===== src/rtl/bch63326_serial_tx_if.sv =====
// ----------------------------------------------------------------------------
// bch63326_serial_tx_if : word-in / bit-out handshake bundle for the BCH(63,32) serial transmitter
// Revision: 1.0
// ----------------------------------------------------------------------------
`default_nettype none

interface bch63326_serial_tx_if #(
  parameter int CNT_W = 16
);
  logic [31:0]      data_in;
  logic             data_valid;
  logic             data_ready;
  logic             ser_out;
  logic             ser_valid;
  logic             ser_ready;
  logic             ser_first;
  logic             ser_last;
  logic             busy;
  logic [CNT_W-1:0] cw_count;

  modport master (
    output data_in, data_valid, ser_ready,
    input  data_ready, ser_out, ser_valid, ser_first, ser_last, busy, cw_count
  );

  modport slave (
    input  data_in, data_valid, ser_ready,
    output data_ready, ser_out, ser_valid, ser_first, ser_last, busy, cw_count
  );
endinterface

`default_nettype wire


===== src/rtl/bch63326_serial_tx.sv =====
// ----------------------------------------------------------------------------
// bch63326_serial_tx : 32 data bits then 31 LFSR parity bits, MSB-first, backpressured
// Revision: 1.0
// ----------------------------------------------------------------------------
`default_nettype none

module bch63326_serial_tx #(
  parameter logic [30:0] GEN_POLY = 31'h7FFF_FFFF,
  parameter int          CNT_W    = 16
) (
  input  wire                     clk,
  input  wire                     rst,
  bch63326_serial_tx_if.slave     bus
);

  typedef enum logic [1:0] {
    S_IDLE   = 2'd0,
    S_DATA   = 2'd1,
    S_PARITY = 2'd2
  } state_t;

  state_t           state_q, state_d;
  logic [31:0]      sh_q, sh_d;
  logic [30:0]      r_q, r_d;
  logic [4:0]       cnt_q, cnt_d;
  logic [CNT_W-1:0] cw_q, cw_d;

  logic             data_ready;
  logic             ser_valid;
  logic             ser_bit;
  logic             ser_first;
  logic             ser_last;
  logic             fb;

  always_ff @(posedge clk) begin
    if (rst) begin
      state_q <= S_IDLE;
      sh_q    <= '0;
      r_q     <= '0;
      cnt_q   <= '0;
      cw_q    <= '0;
    end else begin
      state_q <= state_d;
      sh_q    <= sh_d;
      r_q     <= r_d;
      cnt_q   <= cnt_d;
      cw_q    <= cw_d;
    end
  end

  always_comb begin
    state_d    = state_q;
    sh_d       = sh_q;
    r_d        = r_q;
    cnt_d      = cnt_q;
    cw_d       = cw_q;
    data_ready = 1'b0;
    ser_valid  = 1'b0;
    ser_bit    = 1'b0;
    ser_first  = 1'b0;
    ser_last   = 1'b0;
    fb         = 1'b0;

    case (state_q)
      S_IDLE: begin
        // Ready is masked during reset so nothing is accepted in that cycle.
        data_ready = !rst;
        if (bus.data_valid && !rst) begin
          sh_d    = bus.data_in;
          r_d     = '0;
          cnt_d   = '0;
          state_d = S_DATA;
        end
      end

      S_DATA: begin
        ser_valid = 1'b1;
        ser_bit   = sh_q[31];
        ser_first = (cnt_q == 5'd0);
        if (bus.ser_ready) begin
          fb   = sh_q[31] ^ r_q[30];
          r_d  = {r_q[29:0], 1'b0} ^ (fb ? GEN_POLY : 31'd0);
          sh_d = {sh_q[30:0], 1'b0};
          if (cnt_q == 5'd31) begin
            cnt_d   = '0;
            state_d = S_PARITY;
          end else begin
            cnt_d = cnt_q + 5'd1;
          end
        end
      end

      S_PARITY: begin
        ser_valid = 1'b1;
        ser_bit   = r_q[30];
        ser_last  = (cnt_q == 5'd30);
        if (bus.ser_ready) begin
          r_d = {r_q[29:0], 1'b0};
          if (cnt_q == 5'd30) begin
            cnt_d   = '0;
            cw_d    = cw_q + 1'b1;
            state_d = S_IDLE;
          end else begin
            cnt_d = cnt_q + 5'd1;
          end
        end
      end

      default: state_d = S_IDLE;
    endcase
  end

  assign bus.data_ready = data_ready;
  assign bus.ser_out    = ser_bit;
  assign bus.ser_valid  = ser_valid;
  assign bus.ser_first  = ser_first;
  assign bus.ser_last   = ser_last;
  assign bus.busy       = (state_q != S_IDLE);
  assign bus.cw_count   = cw_q;

endmodule

`default_nettype wire


===== src/flat_wrapper.sv =====
// flat-port wrapper written by rule: the top's interface ports become plain ports
module bch63326_serial_tx_flat 
#(
  parameter logic [30:0] GEN_POLY = 31'h7FFF_FFFF,
  parameter int          CNT_W    = 16
)
  (clk, rst, bus_data_in, bus_data_valid, bus_ser_ready, bus_data_ready, bus_ser_out, bus_ser_valid, bus_ser_first, bus_ser_last, bus_busy, bus_cw_count);
  bch63326_serial_tx_if #(.CNT_W(CNT_W)) bus_i ();
  input  wire clk;
  input  wire rst;
  input wire logic [$bits(bus_i.data_in)-1:0] bus_data_in;
  input wire logic [$bits(bus_i.data_valid)-1:0] bus_data_valid;
  input wire logic [$bits(bus_i.ser_ready)-1:0] bus_ser_ready;
  output wire logic [$bits(bus_i.data_ready)-1:0] bus_data_ready;
  output wire logic [$bits(bus_i.ser_out)-1:0] bus_ser_out;
  output wire logic [$bits(bus_i.ser_valid)-1:0] bus_ser_valid;
  output wire logic [$bits(bus_i.ser_first)-1:0] bus_ser_first;
  output wire logic [$bits(bus_i.ser_last)-1:0] bus_ser_last;
  output wire logic [$bits(bus_i.busy)-1:0] bus_busy;
  output wire logic [$bits(bus_i.cw_count)-1:0] bus_cw_count;
  assign bus_i.data_in = bus_data_in;
  assign bus_i.data_valid = bus_data_valid;
  assign bus_i.ser_ready = bus_ser_ready;
  assign bus_data_ready = bus_i.data_ready;
  assign bus_ser_out = bus_i.ser_out;
  assign bus_ser_valid = bus_i.ser_valid;
  assign bus_ser_first = bus_i.ser_first;
  assign bus_ser_last = bus_i.ser_last;
  assign bus_busy = bus_i.busy;
  assign bus_cw_count = bus_i.cw_count;
  bch63326_serial_tx #(.GEN_POLY(GEN_POLY), .CNT_W(CNT_W)) u_core (.clk(clk), .rst(rst), .bus(bus_i));
endmodule

===== config.mk =====
export PLATFORM = asap7
export DESIGN_NAME = bch63326_serial_tx_flat
export DESIGN_NICKNAME = d
export VERILOG_FILES = /design/src/rtl/bch63326_serial_tx_if.sv /design/src/rtl/bch63326_serial_tx.sv /design/src/flat_wrapper.sv
export SDC_FILE = /design/constraint.sdc
export NUM_CORES = 1
export LEC_CHECK = 0
export BUFFER_PORTS_ARGS = -buffer_cell BUFx2_ASAP7_75t_R
export CORE_ASPECT_RATIO = 2
export CORE_MARGIN = 0.75
export CORE_UTILIZATION = 45
export CORNER = BC
export CTS_BUF_LIST = BUFx8_ASAP7_75t_R
export DETAILED_ROUTE_END_ITERATION = 8
export GPL_ROUTABILITY_DRIVEN = 0
export GPL_TIMING_DRIVEN = 0
export PLACE_DENSITY = 0.76
export RECOVER_POWER = 100
export SLEW_MARGIN = 0
export SYNTH_ARGS = -nofsm -noshare
export SYNTH_HDL_FRONTEND = slang
export SYNTH_SLANG_ARGS = --single-unit

===== constraint.sdc =====
# times in ps, capacitances in fF
create_clock -name clk -period 195 [get_ports clk]
set_input_delay 19.5 -clock clk [delete_from_list [all_inputs] [get_ports clk]]
set_output_delay 19.5 -clock clk [all_outputs]
set_load 0.5 [all_outputs]

==> flow_summary_export.csv, run 1 <==
group,metric,value,unit
synth,yosys.area.top_type,"DFFHQNx1",
finish,syn_to_final_growth,19.7,%
power_and_ir_drop,seqPwrFrac,49.3,%
synth,synth_area_leaders,"DFFHQNx1 (39%), OA211x2 (12%), AOI211x1 (8.8%)",
job,maxCapViolCount,0,
timing,setup_ws,-6.47,ps
die,io_pins,58,
finish,num_antenna_cells,0,
timing,tightest_slew,43.6,ps
run_status,status,"finished with violations",
timing,rsz0062_at_grt,"true",
synth,netlist_instances,470,
setup_path,crit_chain,"OR4x1, OR5x1, BUFx6f, OR4x1, NAND2x1, AND3x2",
power_and_ir_drop,power,0.00156,W
synth,synth_area,63.8,sq um
synth,synthFlopType,"DFFHQNx1",
timing,tns,-31.5,ps
die,start_util,45.6,%
synth,postSynthAreaPerCell,0.136,sq um
power_and_ir_drop,leakage,46.2,nW
timing,slew_headroom,86.4,%
finish,final_cell_count_no_fill,691,
placement,port_buffers,56,
synth,yosysSeqAreaShare,39.3,%
global_route,grt_pass1_vias,4364,
power_and_ir_drop,p_per_area,20500,mW/mm^2
power_and_ir_drop,internal-power,0.00113,W
power_and_ir_drop,power.share.clock,30.0,%
finish,final_cell_mix,"BUFx2 (89), DFFHQNx1 (84), OA211x2 (63)",
routing,viasPerCell,6.68,
timing,setup_viol,20,
routing,m2Wirelength,463,um
power_and_ir_drop,netSwitchingPower,0.000430,W
setup_path,r2r_start,"u_core.cnt_q[1]$_SDFFE_PP0P_",
die,core-area,140,sq um
power_and_ir_drop,sw_frac_of_total,27.5,%
finish,final_util,54.5,%
synth,synth_top_cell_area_share,39.3,%
synth,ys_seq_elements,86,
setup_path,crit_path_frequent_cell,"OR4x1",
timing,maxSlewViolCount,0,
global_route,grt_overflow_total,0,
setup_path,crit_slowest_cell,"DFFHQNx2",
clock_tree,ctsHtreeMaxLevel,3,
die,fp.dieArea,182,sq um
run_status,violations,"negative setup slack",
timing,fin_worst_skew,3.37,ps
routing,wirelength,1.15,mm
routing,ant_nets,0,
finish,nFillCells,700,
synth,yosysWarnings,1,
setup_path,path_class,"reg -> reg",
power_and_ir_drop,vdd_drop_max,6.35,mV
clock_tree,cts_buffers,9,
clock_tree,cts_root_buf,"BUFx8",
die,die_y,18.3,um
clock_tree,cts_tree,"built",
die,die_x,9.92,um
timing,hold_viol,0,
setup_path,crit_buf_inv,1,
die,rows,62,
placement,dp_slack,-27.2,ps
setup_path,critPathLaunch,"u_core.cnt_q[1]$_SDFFE_PP0P_",
setup_path,crit_fanout,10,
timing,clock.fmax,4960,MHz
setup_path,critPathTopFamily,"simple AND/OR/NAND/NOR gates",
global_route,grt_max_degree,15,
finish,drive_gt1_share,48.1,%
hold_path,hold_path.startpoint,"rst",
timing,fin_crit_sh,103,%
hold_path,hp-class,"in -> reg",
routing,drt_first_iter_violations,118,
power_and_ir_drop,pwr-share-comb,20.8,%
clock_tree,cts_sinks,86,
clock_tree,clockBufferDepth,2,
global_route,grt_pass1_wl,1.94,mm
setup_path,crit_path_end_kind,"register",
setup_path,cp-start-kind,"register",
synth,ys_async_sr_fraction,0,%
placement,dp_cells,650,
setup_path,arrival,235,ps
routing,dr_wl_m4,91,um
synth,synth_cell_types,32,
clock_tree,cts.clk_slew.worst_paths,13,ps
synth,syn_nets,506,
routing,drc,0,
routing,wl_per_cell,1.67,um
placement,dp_hpwl,801,um
setup_path,cp.required,228,ps
routing,dr_wl_m3,572,um
finish,nNetsFinal,598,
timing,finalCriticalPeriod,201,ps
global_route,track_usage,7.92,%
clock_tree,insertion_delay,42,ps
finish,final_common_cell,"BUFx2",
routing,vias,4617,
routing,drt_first_pass_iters,4,
setup_path,crit_path_max_incr_delay,43,ps
==> layout make-up <==
| class | instances | area, sq um | share of cell area (%) |
|---|---|---|---|
| Multi-Input combinational cell | 290 | 33.4 | 43.7 |
| Sequential cell | 86 | 25.1 | 32.9 |
| Timing Repair Buffer | 81 | 6.27 | 8.20 |
| Tap cell | 124 | 3.62 | 4.73 |
| Buffer | 42 | 3.60 | 4.71 |
| Inverter | 52 | 2.36 | 3.09 |
| Clock buffer | 9 | 1.57 | 2.06 |
| Clock inverter | 7 | 0.481 | 0.630 |
==> repair_timing <==
action | CTS | global route
pin swaps | 2 | 3
endpoints found under the setup margin | 84 | 72
setup buffers | 10 | 14
resized for setup | 17 | 9
hold endpoints to repair | 4 | 0
hold buffers | 1 | 0
==> synth_stat cells (2+ instances only) <==
library cell and count:
AND4x1 2, AOI211x1 32, OR5x1 5, BUFx2 38
DFFHQNx1 86, AO221x1 30, OR3x1 9, OAI21x1 8
OA21x2 6, AND3x2 2, AND2x2 42, OA211x2 63
NAND2x1 40, INVx1 50, OR4x1 6, AND3x1 14
OR2x2 5, NOR2x1 8, AO21x1 3, BUFx3 3
INVx2 2, XNOR2x2 4, XNOR2x1 3
==> flip-flops by register name, summed over array words and instances, names as in the netlist <==
signal               count
u_core.r_q              31
u_core.state_q           2
u_core.cnt_q             5
u_core.bus.cw_count     16
u_core.sh_q             32
==> tightest hold or removal path, cell delays in order <==
cell and delay, ps:
BUFx2 10, BUFx3 16, AOI211x1 8
==> stage by stage <==
step	cell area [sq um]	hold WS, ps
2_1_floorplan	63.9	31.8
3_3_place_gp	71.6	34.5
3_5_place_dp	71.6	34.6
4_1_cts	75.2	1.44
5_1_grt	76.4	2.40
6_report	76.4	2.06
==> worst paths after layout <==
path,end,slack (ps),cells after the start
min,u_core.sh_q[6]$_SDFFE_PP0P_,2,3
max reg2reg,u_core.bus.cw_count[11]$_SDFFE_PP0P_,-6,6
min reg2reg,u_core.sh_q[25]$_SDFFE_PP0P_,40,1
max,u_core.bus.cw_count[11]$_SDFFE_PP0P_,-6,6
==> power groups by stage <==
stage               logic, W  registers, W  clock network, W
floorplan           0.000255      0.000787                 0
global placement    0.000300      0.000790                 0
detailed placement  0.000301      0.000791                 0
CTS                 0.000313      0.000771          0.000474
global route        0.000341      0.000772          0.000494
finish              0.000325      0.000770          0.000468
==> layer usage <==
metal | up-vias | part of all wire (%) | track usage (%)
M7 | - | 0 | 0
M6 | 0 | 0 | 0
M5 | 0 | 2.1 | 2.53
M4 | 25 | 7.9 | 2.13
M3 | 224 | 50 | 15.1
M2 | 2508 | 40 | 19.1
M1 | 1860 | - | -
==> cells by family (layout without fill, tap and decap cells) <==
group                     after synthesis  after routing  synth area share (%)
AOI/OAI and AO/OA                     145            145                  30.6
xor gates and xnor gates                8              8                  2.08
buffers and inverters                  94            191                  8.59
DFF                                    86             86                  39.3
and+or+nand+nor                       137            137                  19.5
No activity file was read; power rests on OpenSTA's default activity.
==> run 2: changes to the inputs <==
--- a/config.mk
+++ b/config.mk
@@ -15,7 +15,8 @@
 export GPL_ROUTABILITY_DRIVEN = 0
 export GPL_TIMING_DRIVEN = 0
 export PLACE_DENSITY = 0.76
-export RECOVER_POWER = 100
+export RECOVER_POWER = 50
+export SKIP_CTS_REPAIR_TIMING = 1
 export SLEW_MARGIN = 0
 export SYNTH_ARGS = -nofsm -noshare
 export SYNTH_HDL_FRONTEND = slang
==> run 2 against run 1 <==
Net effect: the flow still finishes with violations (negative setup slack); non-clock buffer count fell by 14; sequential share of layout area is 0.44 points higher; clock power is essentially flat; utilization decreased by 0.73 points; clock skew grew 0.16 ps; cell area is 1.3% lower; sequential power is essentially flat; combinational power is 2% lower; count of clock-buffer cells in the layout unchanged; die area unchanged; cell count shrank 2.0%; critical path depth unchanged; largest power group unchanged.
==> flow_summary_export.csv, run 2 (synthesized netlist as in run 1, its figures left out) <==
group,metric,value,unit
run_status,status,"finished with violations",
run_status,violations,"negative setup slack",
setup_path,crit_path_end_kind,"register",
setup_path,crit_slowest_cell,"DFFHQNx2",
job,maxCapViolCount,0,
setup_path,reg2reg_to,"u_core.bus.cw_count[11]$_SDFFE_PP0P_",
setup_path,crit_path_max_incr_delay,46,ps
timing,setup_ws,-15.5,ps
power_and_ir_drop,vdd_drop_max,6.31,mV
global_route,grt_overflow_total,0,
timing,slew_headroom,86.2,%
clock_tree,cts_sinks,86,
die,core-area,140,sq um
timing,finalCriticalPeriod,211,ps
die,die_y,18.3,um
finish,final_util,53.8,%
finish,nNetsFinal,584,
timing,fin_crit_sh,108,%
placement,dp_hpwl,801,um
setup_path,crit_chain,"OR4x1, OR5x1, BUFx6f, OR4x1, NAND2x1, AND3x2",
setup_path,crit_end,"u_core.bus.cw_count[11]$_SDFFE_PP0P_",
placement,dp_slack,-27.2,ps
clock_tree,cts_root_buf,"BUFx8",
finish,final_cell_mix,"DFFHQNx1 (84), BUFx2 (82), OA211x2 (63)",
power_and_ir_drop,internal-power,0.00113,W
power_and_ir_drop,power.share.clock,30.1,%
power_and_ir_drop,seqPwrFrac,49.5,%
global_route,grt_pass1_vias,4257,
finish,final_common_cell,"DFFHQNx1",
setup_path,critPathLaunch,"u_core.cnt_q[1]$_SDFFE_PP0P_",
die,die_x,9.92,um
setup_path,crit_path_frequent_cell,"OR4x1",
setup_path,crit_buf_inv,1,
clock_tree,ctsHtreeMaxLevel,3,
power_and_ir_drop,pwr-share-comb,20.4,%
setup_path,cp.required,229,ps
timing,setup_viol,14,
routing,wirelength,1.12,mm
setup_path,crit_fanout,10,
finish,drive_gt1_share,47.2,%
routing,wl_per_cell,1.65,um
die,io_pins,58,
global_route,track_usage,7.74,%
setup_path,path_class,"reg -> reg",
finish,nFillCells,711,
clock_tree,cts.clk_slew.worst_paths,13,ps
die,rows,62,
setup_path,r2r_start,"u_core.cnt_q[1]$_SDFFE_PP0P_",
timing,fin_worst_skew,3.53,ps
clock_tree,clockBufferDepth,2,
timing,clock.fmax,4750,MHz
routing,vias,4528,
timing,tightest_slew,44.1,ps
power_and_ir_drop,leakage,44.9,nW
setup_path,cp-start-kind,"register",
clock_tree,insertion_delay,43,ps
timing,maxSlewViolCount,0,
setup_path,critPathTopFamily,"simple AND/OR/NAND/NOR gates",
routing,drt_first_pass_iters,4,
setup_path,path_depth,6,
routing,viasPerCell,6.69,
power_and_ir_drop,p_per_area,20600,mW/mm^2
routing,ant_nets,0,
setup_path,arrival,244,ps
timing,hold_viol,0,
finish,largest-register,"u_core.sh_q",
hold_path,hp-class,"in -> reg",
placement,dp_cells,650,
timing,rsz0062_at_grt,"true",
clock_tree,cts_tree,"built",
routing,drc,0,
power_and_ir_drop,netSwitchingPower,0.000428,W
finish,final_cell_count_no_fill,677,
finish,largest_reg_flops,32,
finish,num_antenna_cells,0,
routing,drt_first_iter_violations,132,
finish,syn_to_final_growth,18.1,%
global_route,grt_max_degree,15,
setup_path,worstRegToRegCells,6,
die,fp.dieArea,182,sq um
power_and_ir_drop,sw_frac_of_total,27.5,%
placement,port_buffers,56,
timing,holdWs,1.43,ps
global_route,grt_pass1_wl,1.89,mm
clock_tree,cts_buffers,9,
die,start_util,45.6,%
setup_path,r2r_setup_slack,-16,ps
[run 2: cell type report]
class                      count  area, sq um  area share, %
sequential                    86         25.1           33.3
tap                          124         3.62           4.80
inverter                      52         2.36           3.13
clock inverter                 7        0.481          0.638
timing repair buffer          67         5.04           6.69
clock buffer                   9         1.57           2.09
multi-input combinational    290         33.5           44.4
buffer                        42         3.73           4.95
[run 2: worst reg2reg max path, stage delays in order, from the launching register on]
cell,delay [ps]
DFFHQNx2,46
OR4x1,35
OR5x1,41
BUFx6f,21
OR4x1,30
NAND2x1,10
AND3x2,21
[run 2: per-stage QoR]
step | instance area [sq um] | total power, W | setup TNS, ps
6_report | 75.4 | 0.00156 | -127
5_1_grt | 75.4 | 0.00160 | -193
4_1_cts | 73.7 | 0.00155 | -955
3_5_place_dp | 71.6 | 0.00109 | -1009
3_3_place_gp | 71.6 | 0.00109 | -1001
2_1_floorplan | 63.9 | 0.00104 | -122
[run 2: worst min-delay path by stage]
| stage | start | end | slack [ps] | depth (start not counted) |
|---|---|---|---|---|
| 4_1_cts | rst | u_core.sh_q[4]$_SDFFE_PP0P_ | -10 | 2 |
| 2_1_floorplan | rst | u_core.sh_q[4]$_SDFFE_PP0P_ | 32 | 2 |
| 3_3_place_gp | rst | u_core.sh_q[7]$_SDFFE_PP0P_ | 34 | 2 |
| 3_5_place_dp | rst | u_core.sh_q[6]$_SDFFE_PP0P_ | 35 | 2 |
| 5_1_grt | rst | u_core.sh_q[6]$_SDFFE_PP0P_ | 2 | 3 |
| 6_report | rst | u_core.sh_q[6]$_SDFFE_PP0P_ | 1 | 3 |
[run 2: routing by layer]
metal / wire, um / GRT usage (%) / up-vias
M7: 0 / 0 / -
M6: 0 / 0 / 0
M5: 24 / 2.53 / 0
M4: 92 / 2.17 / 27
M3: 545 / 14.5 / 227
M2: 456 / 18.8 / 2442
M1: - / - / 1832
[run 2: power groups by stage]
| stage | sequential (W) | combinational [W] | clock, W |
|---|---|---|---|
| 6_report | 0.000770 | 0.000317 | 0.000468 |
| 5_1_grt | 0.000773 | 0.000333 | 0.000493 |
| 4_1_cts | 0.000771 | 0.000302 | 0.000474 |
| 3_5_place_dp | 0.000791 | 0.000301 | 0 |
| 3_3_place_gp | 0.000790 | 0.000300 | 0 |
| 2_1_floorplan | 0.000787 | 0.000255 | 0 |
==> run 3: changes to the inputs <==
--- a/config.mk
+++ b/config.mk
@@ -6,7 +6,7 @@
 export NUM_CORES = 1
 export LEC_CHECK = 0
 export BUFFER_PORTS_ARGS = -buffer_cell BUFx2_ASAP7_75t_R
-export CORE_ASPECT_RATIO = 2
+export CORE_ASPECT_RATIO = 0.7
 export CORE_MARGIN = 0.75
 export CORE_UTILIZATION = 45
 export CORNER = BC
==> run 3 against run 2 <==
Net effect: the run still ends with negative setup slack unresolved; global-route usage up 0.34 points; combinational power about the same; non-clock buffer count down 1; cell count down 7.8%; utilization down 0.30 points; clock skew down 0.87 ps; flip-flop and latch count unchanged; via count up 2.3%; worst setup slack worse by 3.5 ps; hold slack better by 1.8 ps; critical endpoint unchanged; largest power group unchanged; highest routed layer unchanged.
==> flow_summary_export.csv, run 3 (synthesized netlist as in run 1, its figures left out) <==
group,metric,value,unit
die,io_pins,58,
timing,rsz0062_at_grt,"true",
global_route,grt_overflow_total,0,
finish,largest-register,"u_core.sh_q",
routing,wl_per_cell,1.87,um
clock_tree,cts_tree,"built",
die,die_x,15.7,um
placement,dp_hpwl,842,um
setup_path,crit_fanout,10,
die,start_util,46.3,%
routing,dr_wl_m3,532,um
power_and_ir_drop,sw_frac_of_total,26.4,%
die,die_y,11.5,um
timing,setup_viol,15,
placement,dp_slack,-28.2,ps
routing,m2Wirelength,507,um
setup_path,arrival,247,ps
die,rows,36,
setup_path,cp-start-kind,"register",
timing,tightest_slew,44.1,ps
timing,slew_headroom,86.2,%
clock_tree,cts_sinks,86,
finish,nNetsFinal,583,
finish,drive_gt1_share,46.9,%
placement,dp_cells,598,
clock_tree,cts.clk_slew.worst_paths,13,ps
run_status,status,"finished with violations",
timing,clock.fmax,4670,MHz
power_and_ir_drop,vdd_drop_max,6.23,mV
timing,setup_ws,-19.0,ps
timing,fin_worst_skew,2.66,ps
die,core-area,138,sq um
global_route,grt_pass1_vias,4280,
placement,port_buffers,56,
timing,hold_viol,0,
global_route,track_usage,8.08,%
power_and_ir_drop,leakage,44.8,nW
finish,largest_reg_flops,32,
setup_path,path_class,"reg -> reg",
setup_path,crit_path_end_kind,"register",
finish,seqCellArea,25.1,sq um
timing,finalCriticalPeriod,214,ps
finish,final_cell_count_no_fill,624,
routing,viasPerCell,7.42,
finish,final_common_cell,"DFFHQNx1",
routing,drt_first_iter_violations,116,
hold_path,hp-class,"in -> reg",
power_and_ir_drop,power.share.clock,31.2,%
setup_path,cp.required,228,ps
power_and_ir_drop,seqPwrFrac,48.6,%
timing,tns,-174,ps
routing,ant_nets,0,
routing,vias,4633,
routing,drc,0,
clock_tree,insertion_delay,41,ps
routing,dr_wl_m4,96,um
finish,syn_to_final_growth,15.7,%
timing,fin_crit_sh,110,%
power_and_ir_drop,p_per_area,21500,mW/mm^2
clock_tree,cts_root_buf,"BUFx8",
routing,wirelength,1.17,mm
global_route,grt_pass1_wl,1.95,mm
finish,nFillCells,690,
clock_tree,ctsHtreeMaxLevel,3,
clock_tree,clockBufferDepth,2,
finish,num_antenna_cells,0,
power_and_ir_drop,netSwitchingPower,0.000418,W
finish,final_util,53.5,%
power_and_ir_drop,pwr-share-comb,20.2,%
finish,multiInputGateArea,33.5,sq um
power_and_ir_drop,internal-power,0.00117,W
clock_tree,cts_buffers,9,
job,maxCapViolCount,0,
finish,final_cell_mix,"DFFHQNx1 (84), BUFx2 (80), OA211x2 (63)",
run_status,violations,"negative setup slack",
global_route,grt_max_degree,14,
die,fp.dieArea,180,sq um
routing,drt_first_pass_iters,4,
timing,maxSlewViolCount,0,
## run 3: cell types whose count changed in the layout (fill, tap and decap cells not counted), sizes merged
cell	delta
BUF	+1
INV	-2
## run 3: final cells by class
cell class / instances / share of cell area (%)
Inverter: 52 / 3.16
Multi-Input combinational cell: 290 / 45.3
Timing Repair Buffer: 66 / 6.69
Tap cell: 72 / 2.84
Clock inverter: 5 / 0.395
Clock buffer: 11 / 2.61
Buffer: 42 / 4.99
Sequential cell: 86 / 34.0
## run 3: worst paths after layout
path / cells after the start / slack, ps / startpoint / end
max: 6 / -19 / u_core.cnt_q[2]$_SDFFE_PP0P_ / u_core.bus.cw_count[11]$_SDFFE_PP0P_
min: 3 / 3 / rst / u_core.sh_q[5]$_SDFFE_PP0P_
max reg2reg: 6 / -19 / u_core.cnt_q[2]$_SDFFE_PP0P_ / u_core.bus.cw_count[11]$_SDFFE_PP0P_
min reg2reg: 1 / 40 / u_core.sh_q[1]$_SDFFE_PP0P_ / u_core.sh_q[1]$_SDFFE_PP0P_
## run 3: routing by layer
layer	track usage, %	part of all wire [%]
M7	0	0
M6	0	0
M5	2.16	2.4
M4	2.69	8.2
M3	14.3	46
M2	20.6	44
## run 3: through the flow
stage	instance area (sq um)	hold WS (ps)	power, W
6_report	73.9	3.21	0.00159
3_3_place_gp	70.1	34.8	0.00109
4_1_cts	72.3	-10.2	0.00158
3_5_place_dp	70.1	34.7	0.00109
5_1_grt	73.9	1.88	0.00163
2_1_floorplan	63.9	31.8	0.00104
## run 3: critical path, stage by stage (launching register included)
cell and delay [ps]:
DFFHQNx2 50, OR4x1 32, OR5x1 41, BUFx6f 21, OR4x1 30, NAND2x1 10, AND3x2 21
## run 3: power by group through the flow
| stage | combinational [W] | sequential [W] | clock (W) |
|---|---|---|---|
| after floorplan | 0.000255 | 0.000787 | 0 |
| after global placement | 0.000299 | 0.000790 | 0 |
| after detailed placement | 0.000302 | 0.000791 | 0 |
| after CTS | 0.000304 | 0.000771 | 0.000500 |
| after global routing | 0.000335 | 0.000773 | 0.000522 |
| final | 0.000320 | 0.000771 | 0.000495 |
